### config.mk
export PLATFORM = asap7
export DESIGN_NAME = key_scanner
export DESIGN_NICKNAME = d
export VERILOG_FILES = /design/src/rtl/key_scanner_pkg.sv /design/src/rtl/key_sync.sv /design/src/rtl/key_scanner.sv
export SDC_FILE = /design/constraint.sdc
export NUM_CORES = 1
export LEC_CHECK = 0
export BUFFER_PORTS_ARGS = -buffer_cell BUFx2_ASAP7_75t_R
export CAP_MARGIN = 20
export CORE_MARGIN = 2
export CORE_UTILIZATION = 45
export CORNER = WC
export CTS_CLUSTER_SIZE = 10
export DETAILED_ROUTE_END_ITERATION = 10
export PLACE_DENSITY = 0.65
export SETUP_SLACK_MARGIN = 2.0
export SLEW_MARGIN = 30
export SYNTH_ARGS = -nofsm -noshare
export SYNTH_HDL_FRONTEND = slang
export SYNTH_SLANG_ARGS = --single-unit
### constraint.sdc
# times in ps, capacitances in fF
create_clock -name clk -period 530 [get_ports clk]
set_input_delay 26.5 -clock clk [delete_from_list [all_inputs] [get_ports clk]]
set_output_delay 26.5 -clock clk [all_outputs]
set_load 3 [all_outputs]
### src/rtl/key_scanner_pkg.sv
// key_scanner_pkg: FSM states, keypad key codes and board defaults for the keypad scanner
package key_scanner_pkg;
  typedef enum logic [1:0] {KS_SCAN, KS_DEB_PRESS, KS_PRESSED, KS_DEB_REL} ks_state_t;
  localparam int KS_SCAN_DIV_DEFAULT = 50000;
  localparam logic [3:0] KEY_1 = 4'd0;
  localparam logic [3:0] KEY_2 = 4'd1;
  localparam logic [3:0] KEY_3 = 4'd2;
  localparam logic [3:0] KEY_MODE = 4'd3;
  localparam logic [3:0] KEY_4 = 4'd4;
  localparam logic [3:0] KEY_5 = 4'd5;
  localparam logic [3:0] KEY_6 = 4'd6;
  localparam logic [3:0] KEY_PREV = 4'd7;
  localparam logic [3:0] KEY_7 = 4'd8;
  localparam logic [3:0] KEY_8 = 4'd9;
  localparam logic [3:0] KEY_9 = 4'd10;
  localparam logic [3:0] KEY_NEXT = 4'd11;
  localparam logic [3:0] KEY_BACK = 4'd12;
  localparam logic [3:0] KEY_0 = 4'd13;
  localparam logic [3:0] KEY_STOP = 4'd14;
  localparam logic [3:0] KEY_CONFIRM = 4'd15;
  // lowest asserted (low) row wins when several keys share a column
  function automatic logic [1:0] low_row(input logic [3:0] rows);
    return !rows[0] ? 2'd0 : !rows[1] ? 2'd1 : !rows[2] ? 2'd2 : 2'd3;
  endfunction
endpackage

### src/rtl/key_sync.sv
// key_sync: two-flop synchronizer for the active-low keypad row lines
module key_sync (
  input  logic       clk,
  input  logic       rst_n,
  input  logic [3:0] d,
  output logic [3:0] q
);
  logic [3:0] meta;
  // rows reset to idle (all high) so nothing looks pressed out of reset
  always_ff @(posedge clk or negedge rst_n)
    if (!rst_n) {q, meta} <= '1;
    else {q, meta} <= {meta, d};
endmodule

### src/rtl/key_scanner.sv
// key_scanner: 4x4 keypad column scanner with press/release debounce; KEY_REPEAT_EN adds auto-repeat
module key_scanner
  import key_scanner_pkg::*;
#(
  parameter int SCAN_DIV       = KS_SCAN_DIV_DEFAULT,
  parameter int DEBOUNCE_SCANS = 10,
  parameter int REPEAT_DELAY   = 500,
  parameter int REPEAT_RATE    = 100
)(
  input  logic       clk,
  input  logic       rst_n,
  input  logic [3:0] row_in,
  output logic [3:0] col_out,
  output logic [3:0] key_code,
  output logic       key_valid,
  output logic       key_held
);
  localparam int DIV_W = $clog2(SCAN_DIV);
  localparam int DEB_W = DEBOUNCE_SCANS > 1 ? $clog2(DEBOUNCE_SCANS) : 1;
  if (SCAN_DIV < 4 || DEBOUNCE_SCANS < 1 || REPEAT_RATE < 1 || REPEAT_RATE > REPEAT_DELAY) begin : g_bad_params
    $error("key_scanner: invalid parameters");
  end
  logic [3:0] row_s, pat;
  logic [DIV_W-1:0] slot;
  logic [DEB_W-1:0] deb;
  logic [1:0] col, row;
  ks_state_t state;
  logic sample, deb_last, row_up, accept, done_rel, rep_hit;
  key_sync u_sync (.clk(clk), .rst_n(rst_n), .d(row_in), .q(row_s));
  assign sample = slot == DIV_W'(SCAN_DIV - 1);
  assign deb_last = deb == DEB_W'(DEBOUNCE_SCANS - 1);
  assign row_up = row_s[row];
  assign col_out = ~(4'b0001 << col);
  // deb holds one less than the matching-sample count, so the final match triggers the transition
  assign accept = sample && deb_last && ((state == KS_SCAN && row_s != 4'hF) || (state == KS_DEB_PRESS && row_s == pat));
  assign done_rel = sample && deb_last && row_up && (state == KS_PRESSED || state == KS_DEB_REL);
`ifdef KEY_REPEAT_EN
  localparam int REP_W = $clog2(REPEAT_DELAY + 1);
  logic [REP_W-1:0] rep;
  logic rep_step;
  assign rep_step = sample && state == KS_PRESSED && !row_up;
  assign rep_hit = rep_step && rep + 1'b1 == REP_W'(REPEAT_DELAY);
  // counts held samples; after the first repeat it restarts REPEAT_RATE short of the delay
  always_ff @(posedge clk or negedge rst_n)
    if (!rst_n) rep <= '0;
    else if (accept) rep <= '0;
    else if (rep_step) rep <= rep_hit ? REP_W'(REPEAT_DELAY - REPEAT_RATE) : rep + 1'b1;
`else
  assign rep_hit = 1'b0;
`endif
  // free-running slot counter; its last cycle is the row sample point
  always_ff @(posedge clk or negedge rst_n)
    if (!rst_n) slot <= '0;
    else slot <= sample ? '0 : slot + 1'b1;
  // scan/debounce FSM; accept and release override the per-state updates
  always_ff @(posedge clk or negedge rst_n)
    if (!rst_n) begin
      state <= KS_SCAN;
      col <= '0;
      row <= '0;
      pat <= 4'hF;
      deb <= '0;
      key_code <= '0;
      key_valid <= 1'b0;
      key_held <= 1'b0;
    end else begin
      key_valid <= accept | rep_hit;
      if (sample)
        case (state)
          KS_SCAN: begin
            row <= low_row(row_s);
            pat <= row_s;
            if (row_s == 4'hF) col <= col + 2'd1;
            else begin
              state <= KS_DEB_PRESS;
              deb <= DEB_W'(1);
            end
          end
          KS_DEB_PRESS:
            if (row_s != pat) begin
              state <= KS_SCAN;
              col <= col + 2'd1;
              deb <= '0;
            end else deb <= deb + 1'b1;
          KS_PRESSED:
            if (row_up) begin
              state <= KS_DEB_REL;
              deb <= DEB_W'(1);
            end
          KS_DEB_REL:
            if (!row_up) begin
              state <= KS_PRESSED;
              deb <= '0;
            end else deb <= deb + 1'b1;
        endcase
      if (accept) begin
        state <= KS_PRESSED;
        deb <= '0;
        key_code <= {low_row(row_s), col};
        key_held <= 1'b1;
      end
      if (done_rel) begin
        state <= KS_SCAN;
        deb <= '0;
        col <= col + 2'd1;
        key_held <= 1'b0;
      end
    end
endmodule
# Yosys cells after proc, flatten, opt, wreduce, memory -nomap -nowiden
# Index checks and enable logic that the tools add are counted.
totals:
  inputBits: 6
  ff_bits: 44
  word_cells: 78
op_classes:
  eq_ne: 15
  muxes: 29
  reduce_logical: 17
  magnitude_cmp: 1
  bitwise: 1
  n_addsub: 3
  n_shift: 1
ops:
  columns: ["operator", "n"]
  rows:
  - ["$mux 4", 7]
  - ["$mux 2", 13]
  - ["$add 16x1->16 const B", 1]
  - ["$eq 16x16->1 const B", 1]
  - ["$mux 16", 1]
  - ["$ne 4x4->1 const B", 4]
  - ["$pmux 4 s4", 1]
  - ["$eq 4x4->1 const B", 2]
  - ["$pmux 2 s4", 1]
  - ["$logic_and 1x1->1", 6]
  - ["$ne 3x2->1 const B", 2]
  - ["$reduce_bool 3->1", 2]
  - ["$reduce_and 5->1", 1]
  - ["$add 4x1->4 const B", 1]
  - ["$eq 2x2->1 const B", 2]
  - ["$eq 4x4->1", 1]
  - ["$mux 1", 4]
  - ["$ne 4x3->1 const B", 1]
  - ["$ne 4x4->1", 1]
  - ["$not 4->4", 1]
  - ["$pmux 2 s2", 1]
  - ["$reduce_and 4->1", 1]
  - ["$reduce_bool 2->1", 2]
  - ["$shl 1x2->4 const A", 1]
  - ["other kinds (8)", 9]

# Logic depth before layout (Yosys ltp)
# Gate-level depths: netlist of the first run.
logic_depth:
  word_depth: 7
  ltp_mapped: 8
  mapped_depth_nobuf: 6

# Hierarchy
# Synthesis of the first run repeated with hierarchy kept, for this count alone.
unflattened:
  hier_cells: 204
  hier_area_um2: 31.697
modules_own_cells:
  columns: ["module", "n_inst", "cells_per_inst", "area_per_inst_um2"]
  rows:
  - ["key_scanner", 1, 187, 28.037]
  - ["key_sync", 1, 17, 3.660]

# Worst setup path after synthesis of the first run
# OpenSTA, ideal clock, no wires.
synth_timing:
  path_kind: "reg2reg"
  startpoint: "reg slot[0]"
  endpoint: "reg slot[15]"
  stages_incl_launch_ff: 7
  setup_slack_ps: -42.6
  arrival_time_ps: 539.3
  required_time_ps: 496.7
  setup_time_ps: 33.3
  period_less_slack_ps: 572.6
  path_cell_list: "DFFASRHQNx1 > OR5x2 > OR5x2 > OR5x2 > OR3x1 > XOR2x2 > AND2x4"
synth_between:
  elab_chain_cells: 2
  word_cells_on_any_way: 3
  cone_classes: "add/sub: 1; eq/ne: 1; mux: 1"
synth_lines:
  columns: ["element", "line_no", "text"]
  rows:
  - ["from (decl)", "key_scanner.sv:24", "logic [DIV_W-1:0] slot;"]
  - ["from (signal assigned)", "key_scanner.sv:54", "else slot <= sample ? '0 : slot + 1'b1;"]
  - ["$add 16x1->16 / $eq 16x16->1 (equally long branches)", "key_scanner.sv:54, key_scanner.sv:30", null]
  - ["$mux 16 (*)", "key_scanner.sv:54", null]
# Mark *: on every way between the ends. The rest lies on a longest branch, timed or not.
# A chain may end at the register's enable or synchronous reset.

# Worst setup path after layout of the first run
layout_timing:
  startpoint: "reg slot[2]"
  endpoint: "reg slot[15]"
# The elaborated chain is that of the path after synthesis.

==> run summary, run 1 <==
Flop2flop setup slack - 17 ps
Slew headroom - 48.1%
N_diodes - 0
Hold crit path type - primary input to async pin
Mapped Area - 32.8 sq um
Top cell by count, worst path - OR5x2
Sequential area share after synthesis - 50.9%
Die Y - 12.5 um
Initial Util - 46.2%
Final instance area - 40.7 sq um
Max incr delay on CP - 115 ps
Clock Skew - 11.5 ps
Worst vdd ir - 1.10 mV
Critical path type - register to register
Syn. warnings - 1
Mean Syn Cell Area - 0.155 sq um
Outcome - completed
First drt pass iteration count - 3
Worst-Margin Slew - 166 ps
First-pass GRT wire length - 917 um
Crit path required time - 589 ps
Max-slew violations - 0
Crit-path slowest cell - DFFASRHQNx1
Starting DRT DRC Count - 47
WP data arrival - 572 ps
PwrDens - 2350 nW/um^2
Die span in x - 12.5 um
Critical path launch point type - register
Final min period - 513 ps
CTS tree - done
P_leak - 429 nW
CTS sink cnt - 44
Achievable frequency - 1.95 GHz
Final cell utilization of the core - 57.3%
Total wire length - 556 um
MaxCap Viol Count - 0
Core region area - 71.0 sq um
HPWL after DPL - 413 um
Area leader, netlist - DFFASRHQNx1
Share of cells above drive strength 1 - 36.5%
Global Route Usage Sum - 4.52%
Die area - 157 sq um
Commonest cells after routing, fill and taps aside - 53 x BUFx2, 44 x DFFASRHQNx1, 44 x TIEHIx1
Seq cells post-synth - 44
Final hold vios - 0
Clock transition at path regs - 73 ps
Buffers on Ports - 15
# setup viols final - 0
H-tree depth - 2
Crit path max fanout - 3
Area growth from synthesis to layout - 24.1%
Fillers - 412
Largest net degree at the start of global routing - 34
Routed len/inst - 1.51 um
Synth top area share - 50.9%
Root buffer cell - BUFx2
DRC - 0
Skew-Pair Late Insertion Delay - 87 ps
Number of vias per cell - 5.84
Nets@finish - 312
Distinct cells, synth - 30
# rows - 31
Vias in the first global route - 2041
GR Overflow Total - 0
Area after DPL - 38.3 sq um
Routed via count - 2156
Boundary Pins - 16
Commonest non-fill, non-tap cell in the layout - BUFx2
Post-Syn Instances - 211
RSZ-0062 raised after global routing - no
Kind of end point of the critical path - register
Critical-path cell list - OR5x2, OR5x2, OR5x2, OR3x1, XOR2x2, AND2x4
CTS Buffer Depth - 2
Num CTS Buffers - 5
Period utilisation layout - 96.7%
Global placer's final weighted congestion - 0.554
Top post-synthesis cells by area - DFFASRHQNx1 51%, XOR2x2 5.4%, NAND2x1 4.5%, AND2x2 4.3%, INVx1 3.2%
DRT antenna net count - 0
## synthesized netlist by cell type
master and n:
AND2x2 16, OAI21x1 5, AND5x1 2, OA221x2 1
AND4x1 5, AO22x1 2, BUFx2 5, OA211x2 1
OR5x2 3, OR5x1 1, AND3x1 9, AOI21x1 4
OR4x1 5, AND2x4 1, AO21x1 11, AO222x2 1
INVx1 24, XNOR2x2 5, XOR2x2 11, OR3x1 8
OR2x2 4, NAND3x1 1, DFFASRHQNx1 44, NAND2x1 17
OR4x2 1, TIEHIx1 1, AOI211x1 2, OA21x2 10
NOR2x1 10, AO32x1 1
## final timing paths
path / to / from / depth (start not counted)
max: slot[15] / slot[2] / 6
min: key_code[2] / rst_n / 5
min in group clk: u_sync.meta[2] / row_in[2] / 5
max in group asynchronous: u_sync.q[2] / rst_n / 5
min reg2reg: u_sync.q[1] / u_sync.meta[1] / 1
max reg2reg: slot[15] / slot[2] / 6
## state kept, by name (all words and copies together) (netlist names)
signal and flops:
col 2, slot 16, pat 4, deb 4, key_held 1, state 2, row 2, u_sync.q 4
u_sync.meta 4, key_code 4, key_valid 1
## critical path, delay by kind of cell (launching register included)
kind             cells  cell delay (ps)
AND/OR/NAND/NOR      5              320
XOR/XNOR             1               51
flip-flops           1              115
## cell families after synthesis
kind of cell | share of synthesized area (%)
AO/OA/AOI/OAI | 13.1
XOR/XNOR | 7.83
buffers and inverters | 4.31
flip-flops | 50.9
other | 0.133
AND/OR/NAND/NOR | 23.8
## report_power, final
group	total, mW	switching [mW]	internal, mW
clock network	0.0390	0.0280	0.0110
logic	0.00905	0.00532	0.00340
registers	0.0475	0.000355	0.0471
total	0.0956	0.0337	0.0615
## final cells by class
cell class	count	area (sq um)	area share, %
tap	62	1.81	4.45
multi-input combinational	137	14.6	36.0
sequential	44	16.7	41.0
timing repair buffer	50	3.67	9.04
tie	44	1.92	4.73
clock inverter	3	0.525	1.29
clock buffer	5	0.365	0.896
inverter	24	1.05	2.58
## timing repair
| action | 4_1_cts | 5_1_grt |
|---|---|---|
| gates resized for setup | 0 | 0 |
| setup buffers | 0 | 0 |
| endpoints found under the hold margin | 37 | 3 |
| hold buffers | 17 | 3 |
## through the flow
| stage | power [mW] | worst slack (ps) | setup TNS, ps | hold slack (ps) | instances |
|---|---|---|---|---|---|
| 2_1_floorplan | 0.0532 | -20.0 | -20.0 | -16.3 | 254 |
| 3_3_place_gp | 0.0559 | 35.5 | 0 | 33.2 | 341 |
| 3_5_place_dp | 0.0560 | 31.4 | 0 | 33.5 | 341 |
| 4_1_cts | 0.0961 | 16.0 | 0 | 0.0876 | 366 |
| 5_1_grt | 0.100 | 3.60 | 0 | 19.2 | 369 |
| 6_report | 0.0956 | 17.5 | 0 | 18.6 | 369 |
## routing by layer
metal | global-route usage [%] | share of wire, % | wire [um] | vias to the layer above
M1 | - | - | - | 856
M2 | 9.49 | 38 | 214 | 1205
M3 | 9.48 | 51 | 281 | 85
M4 | 1.66 | 8.1 | 45 | 10
M5 | 1.30 | 2.7 | 15 | 0
M6 | 0 | 0 | 0 | 0
M7 | 0 | 0 | 0 | -
(Power assumes the default switching activity.)
==> inputs of run 2 (changes only) <==
==> constraint.sdc (replaced) <==
# times in ps, capacitances in fF
create_clock -name clk -period 530 [get_ports clk]
set_input_delay 106 -clock clk [delete_from_list [all_inputs] [get_ports clk]]
set_output_delay 106 -clock clk [all_outputs]
set_load 3 [all_outputs]
==> run 2 against run 1 <==
Non-clock buffer count fell by 16. Critical path depth did not move. Via count fell by 3.3%. Largest cell class unchanged. Critical path type unchanged. Utilization shrank 1.7 points. Clock power about the same.
==> run summary, run 2 (synthesis gave the netlist of run 1 again) <==
Kind of end point of the critical path - register
Post-cts resize count - 0 (unchanged)
HPWL after DPL - 413 um (unchanged)
Share of cells above drive strength 1 - 33.0% (-3.5 points)
Worst-Margin Slew - 170 ps (+3.36 ps)
Die span in x - 12.5 um (unchanged)
Routed len/inst - 1.49 um (-0.92%)
Max incr delay on CP - 115 ps (about the same)
P_leak - 414 nW (-3.6%)
Largest reg by FF count - slot
Die area - 157 sq um (unchanged)
Global Route Usage Sum - 4.33% (-0.19 points)
Vias in the first global route - 1977 (-3.1%)
Worst vdd ir - 1.09 mV (-1.3%)
Area growth from synthesis to layout - 20.5%
CTS Buffer Depth - 2 (unchanged)
Routed via count - 2085 (-3.3%)
Critical path launch point type - register
Initial Util - 46.2% (unchanged)
Crit-path slowest cell - DFFASRHQNx1
Buffers on Ports - 15 (unchanged)
Critical path's top delay family - simple AND/OR/NAND/NOR gates
Num CTS Buffers - 5 (unchanged)
CTS tree - done
Period utilisation layout - 97.0% (+0.34 points)
GR Overflow Total - 0 (unchanged)
Total wire length - 527 um (-5.2%)
CTS sink cnt - 44 (unchanged)
Largest net degree at the start of global routing - 35 (+2.9%)
Clock Skew - 11.6 ps (+0.0338 ps)
DRC - 0 (unchanged)
Final hold vios - 0 (unchanged)
Area after DPL - 38.3 sq um (unchanged)
PwrDens - 2380 nW/um^2 (+1.3%)
Top cell by count, worst path - OR5x2
Postcts setup bufs - 0 (unchanged)
Worst hold slack - 30.2 ps (+11.6 ps)
Max reg flops - 16 (unchanged)
Final instance area - 39.5 sq um (-2.9%)
Starting DRT DRC Count - 81 (+72%)
First-pass GRT wire length - 882 um (-3.8%)
Critical path buffers and inverters - 0 (unchanged)
Max-slew violations - 0 (unchanged)
# rows - 31 (unchanged)
Global placer's final weighted congestion - 0.554 (unchanged)
Achievable frequency - 1.94 GHz (-0.35%)
Final min period - 514 ps (+1.78 ps)
Commonest cells after routing, fill and taps aside - 44 x DFFASRHQNx1, 44 x TIEHIx1, 38 x BUFx2
N_diodes - 0 (unchanged)
Fin cells - 353 (-4.3%)
H-tree depth - 2 (unchanged)
MaxCap Viol Count - 0 (unchanged)
Critical-path cell list - OR5x2, OR5x2, OR5x2, OR3x1, XOR2x2, AND2x4
Number of vias per cell - 5.91 (+1.1%)
Skew-Pair Late Insertion Delay - 87 ps (about the same)
Crit path required time - 589 ps (about the same)
Root buffer cell - BUFx2
DRT antenna net count - 0 (unchanged)
Boundary Pins - 16 (unchanged)
RSZ-0062 raised after global routing - no
Die Y - 12.5 um (unchanged)
Slew headroom - 47.0% (-1.0 points)
Core region area - 71.0 sq um (unchanged)
Crit path max fanout - 3 (unchanged)
WP data arrival - 574 ps (+2 ps)
Outcome - completed
Final cell utilization of the core - 55.6% (-1.7 points)
Clock transition at path regs - 73 ps (about the same)
Placed cell count - 341 (unchanged)
# setup viols final - 0 (unchanged)
Nets@finish - 296 (-5.1%)
Hold crit path type - primary input to async pin
Hold-fix buffers, CTS - 0 (-17)
Critical path type - register to register
First drt pass iteration count - 3 (unchanged)
run 2: cell count changes in the layout (fill, tap and decap cells not counted):
cell	previous run	this run
BUFx2	53	38
BUFx3	2	1
run 2: layer usage:
layer / GRT usage [%] / routed length (um)
M4: 1.71 / 41
M2: 9.25 / 205
M3: 8.77 / 263
M7: 0 / 0
M6: 0 / 0
M5: 1.38 / 16
run 2: final cells by class:
class                      count  area (sq um)
clock buffer                   5         0.365
clock inverter                 3         0.525
fill                         420          31.5
inverter                      24          1.05
multi-input combinational    137          14.6
sequential                    44          16.7
tap                           62          1.81
tie                           44          1.92
timing repair buffer          34          2.49
run 2: worst paths after layout:
path,slack (ps),depth (start not counted),startpoint,to
max,16,6,slot[2],slot[15]
min,30,1,rst_n,slot[11]
max reg2reg,16,6,slot[2],slot[15]
min reg2reg,65,1,u_sync.meta[2],u_sync.q[2]
max in group asynchronous,361,2,rst_n,state[1]
min in group clk,31,2,row_in[1],u_sync.meta[1]
run 2: worst reg2reg max path, stage by stage, from the launching register on:
cell	delay (ps)
DFFASRHQNx1	115
OR5x2	92
OR5x2	77
OR5x2	78
OR3x1	48
XOR2x2	51
AND2x4	26
run 2: power by group:
part	leakage [nW]	total, mW	switching [mW]	internal [mW]
clock network	10.1	0.0392	0.0282	0.0110
logic	315	0.00736	0.00484	0.00220
registers	88.5	0.0475	0.000338	0.0471
total	414	0.0940	0.0333	0.0603
run 2: per-stage QoR:
stage,TNS (ps),setup WS [ps],total power [mW]
floorplan,-20.0,-20.0,0.0532
global placement,0,35.5,0.0559
detailed placement,0,31.4,0.0560
CTS,0,16.0,0.0945
global route,0,2.67,0.0986
finish,0,15.7,0.0940
==> inputs of run 3 (changes only) <==
--- a/config.mk
+++ b/config.mk
@@ -12,7 +12,7 @@
 export CORNER = WC
 export CTS_CLUSTER_SIZE = 10
 export DETAILED_ROUTE_END_ITERATION = 10
-export PLACE_DENSITY = 0.65
+export PLACE_DENSITY = 0.63
 export SETUP_SLACK_MARGIN = 2.0
 export SLEW_MARGIN = 30
 export SYNTH_ARGS = -nofsm -noshare
==> constraint.sdc (replaced) <==
# times in ps, capacitances in fF
create_clock -name clk -period 505 [get_ports clk]
set_input_delay 101 -clock clk [delete_from_list [all_inputs] [get_ports clk]]
set_output_delay 101 -clock clk [all_outputs]
set_load 3 [all_outputs]
==> run 3 against run 2 <==
Worst setup slack worse by 15 ps. Utilization rose by 0.16 points. Wire length decreased by 0.19%. Clock skew fell by 2.1 ps. Sequential share of layout area is 0.12 points lower. Register-to-register slack got worse by 15 ps. Critical path type unchanged. Clock-buffer cell count unchanged. Die area is the same. Global-route usage hardly changed. Total power increased by 2.6%. Cell count rose by 0.57%. Sequential power rose by 4.8%.
==> run summary, run 3 (synthesis gave the netlist of run 1 again) <==
CTS Buffer Depth - 2 (unchanged)
HPWL after DPL - 410 um (-0.90%)
Achievable frequency - 1.98 GHz (+1.9%)
Max incr delay on CP - 111 ps (-4 ps)
Largest net degree at the start of global routing - 25 (-29%)
Vias in the first global route - 1973 (-0.20%)
DRT antenna net count - 0 (unchanged)
Share of cells above drive strength 1 - 34.8% (+1.8 points)
Critical path launch point type - register
DRC - 0 (unchanged)
Nets@finish - 298 (+0.68%)
Final min period - 505 ps (-9.75 ps)
Skew-Pair Late Insertion Delay - 84 ps (-4 ps)
Commonest cells after routing, fill and taps aside - 44 x DFFASRHQNx1, 44 x TIEHIx1, 40 x BUFx2
Outcome - completed
Critical-path cell list - OR5x2, OR5x2, OR5x2, OR3x1, XOR2x2, AND2x4
Core region area - 71.0 sq um (unchanged)
Period utilisation layout - 99.9% (+2.9 points)
Final instance area - 39.6 sq um (+0.30%)
Starting DRT DRC Count - 59 (-27%)
RSZ-0062 raised after global routing - yes
Crit path max fanout - 3 (unchanged)
Reg2reg start - slot[0]
Routed via count - 2120 (+1.7%)
Worst hold slack - 29.7 ps (-0.461 ps)
Boundary Pins - 16 (unchanged)
Start point of the critical path - slot[0]
WP data arrival - 561 ps (-12 ps)
Max reg flops - 16 (unchanged)
P_leak - 420 nW (+1.5%)
CTS tree - done
GR Overflow Total - 0 (unchanged)
Initial Util - 46.2% (unchanged)
Root buffer cell - BUFx2
Number of vias per cell - 5.97 (+1.1%)
N_diodes - 0 (unchanged)
Die span in x - 12.5 um (unchanged)
Flop2flop setup slack - 0.4 ps (-15 ps)
Routed len/inst - 1.48 um (-0.75%)
First drt pass iteration count - 2 (-1)
Buffers on Ports - 15 (unchanged)
# rows - 31 (unchanged)
Final hold vios - 0 (unchanged)
Clock transition at path regs - 67 ps (-6 ps)
Critical path type - register to register
Die Y - 12.5 um (unchanged)
CTS sink cnt - 44 (unchanged)
Kind of end point of the critical path - register
Max-slew violations - 0 (unchanged)
Area growth from synthesis to layout - 20.8%
Area after DPL - 38.4 sq um (+0.19%)
Die area - 157 sq um (unchanged)
Top cell by count, worst path - OR5x2
Crit path required time - 562 ps (-28 ps)
# setup viols final - 0 (unchanged)
Hold Startpoint - row_in[1]
Crit-path slowest cell - DFFASRHQNx1
Clock Skew - 9.49 ps (-2.06 ps)
PwrDens - 2440 nW/um^2 (+2.3%)
MaxCap Viol Count - 0 (unchanged)
Worst-Margin Slew - 198 ps (+28.4 ps)
Num CTS Buffers - 5 (unchanged)
First-pass GRT wire length - 893 um (+1.2%)
Largest reg by FF count - slot
Total wire length - 526 um (-0.19%)
Slew headroom - 38.2% (-8.9 points)
Global Route Usage Sum - 4.36% (+0.031 points)
Worst vdd ir - 0.978 mV (-9.9%)
H-tree depth - 2 (unchanged)
Global placer's final weighted congestion - 0.556 (+0.29%)
Hold crit path type - primary input to register
[run 3: final timing paths]
path	to	cells after the start
min in group asynchronous	row[0]	1
hold reg to reg	u_sync.q[1]	1
max in group asynchronous	slot[8]	2
hold / removal	u_sync.meta[1]	2
setup reg to reg	slot[15]	6
setup / recovery	slot[15]	6
[run 3: worst max-delay path, delay by kind of cell, from the launching register on]
| family | cells | cell delay (ps) |
|---|---|---|
| xor+xnor | 1 | 51 |
| flops | 1 | 111 |
| simple gates | 5 | 314 |
[run 3: metrics by stage]
| step | setup WS [ps] | total power, mW | utilization (%) | TNS (ps) | cells |
|---|---|---|---|---|---|
| after CTS | -0.477 | 0.0975 | 55.5 | -0.477 | 355 |
| after global routing | -13.4 | 0.100 | 55.8 | -21.7 | 355 |
| final | 0.433 | 0.0965 | 55.8 | 0 | 355 |
| after floorplan | -45.0 | 0.0559 | - | -47.9 | 254 |
| after global placement | 7.91 | 0.0588 | 54.1 | 0 | 342 |
| after detailed placement | 4.18 | 0.0589 | 54.1 | 0 | 342 |
[run 3: routing by layer]
metal	vias up	global-route usage [%]	wire length [um]
M7	-	0	0
M6	0	0	0
M5	2	1.30	12
M4	11	1.17	35
M3	75	9.54	274
M2	1205	9.06	203
M1	827	-	-
[run 3: report_power, final]
part	internal, mW	switching [mW]
clock network	0.0109	0.0279
registers	0.0494	0.000354
logic	0.00231	0.00516
total	0.0626	0.0335
[run 3: area by class of cell]
class / count / area (sq um)
Fill cell: 430 / 31.4
Multi-Input combinational cell: 137 / 14.9
Sequential cell: 44 / 16.7
Timing Repair Buffer: 36 / 2.64
Tie cell: 44 / 1.92
Inverter: 24 / 1.05
Tap cell: 62 / 1.81
Clock inverter: 3 / 0.277
Clock buffer: 5 / 0.365
[run 3: repair_timing]
item,4_1_cts,5_1_grt
hold endpoints to repair,4,0
setup buffers,1,0
hold buffers,4,0
endpoints found under the setup margin,6,9
pin swaps,1,3
gates resized for setup,1,3
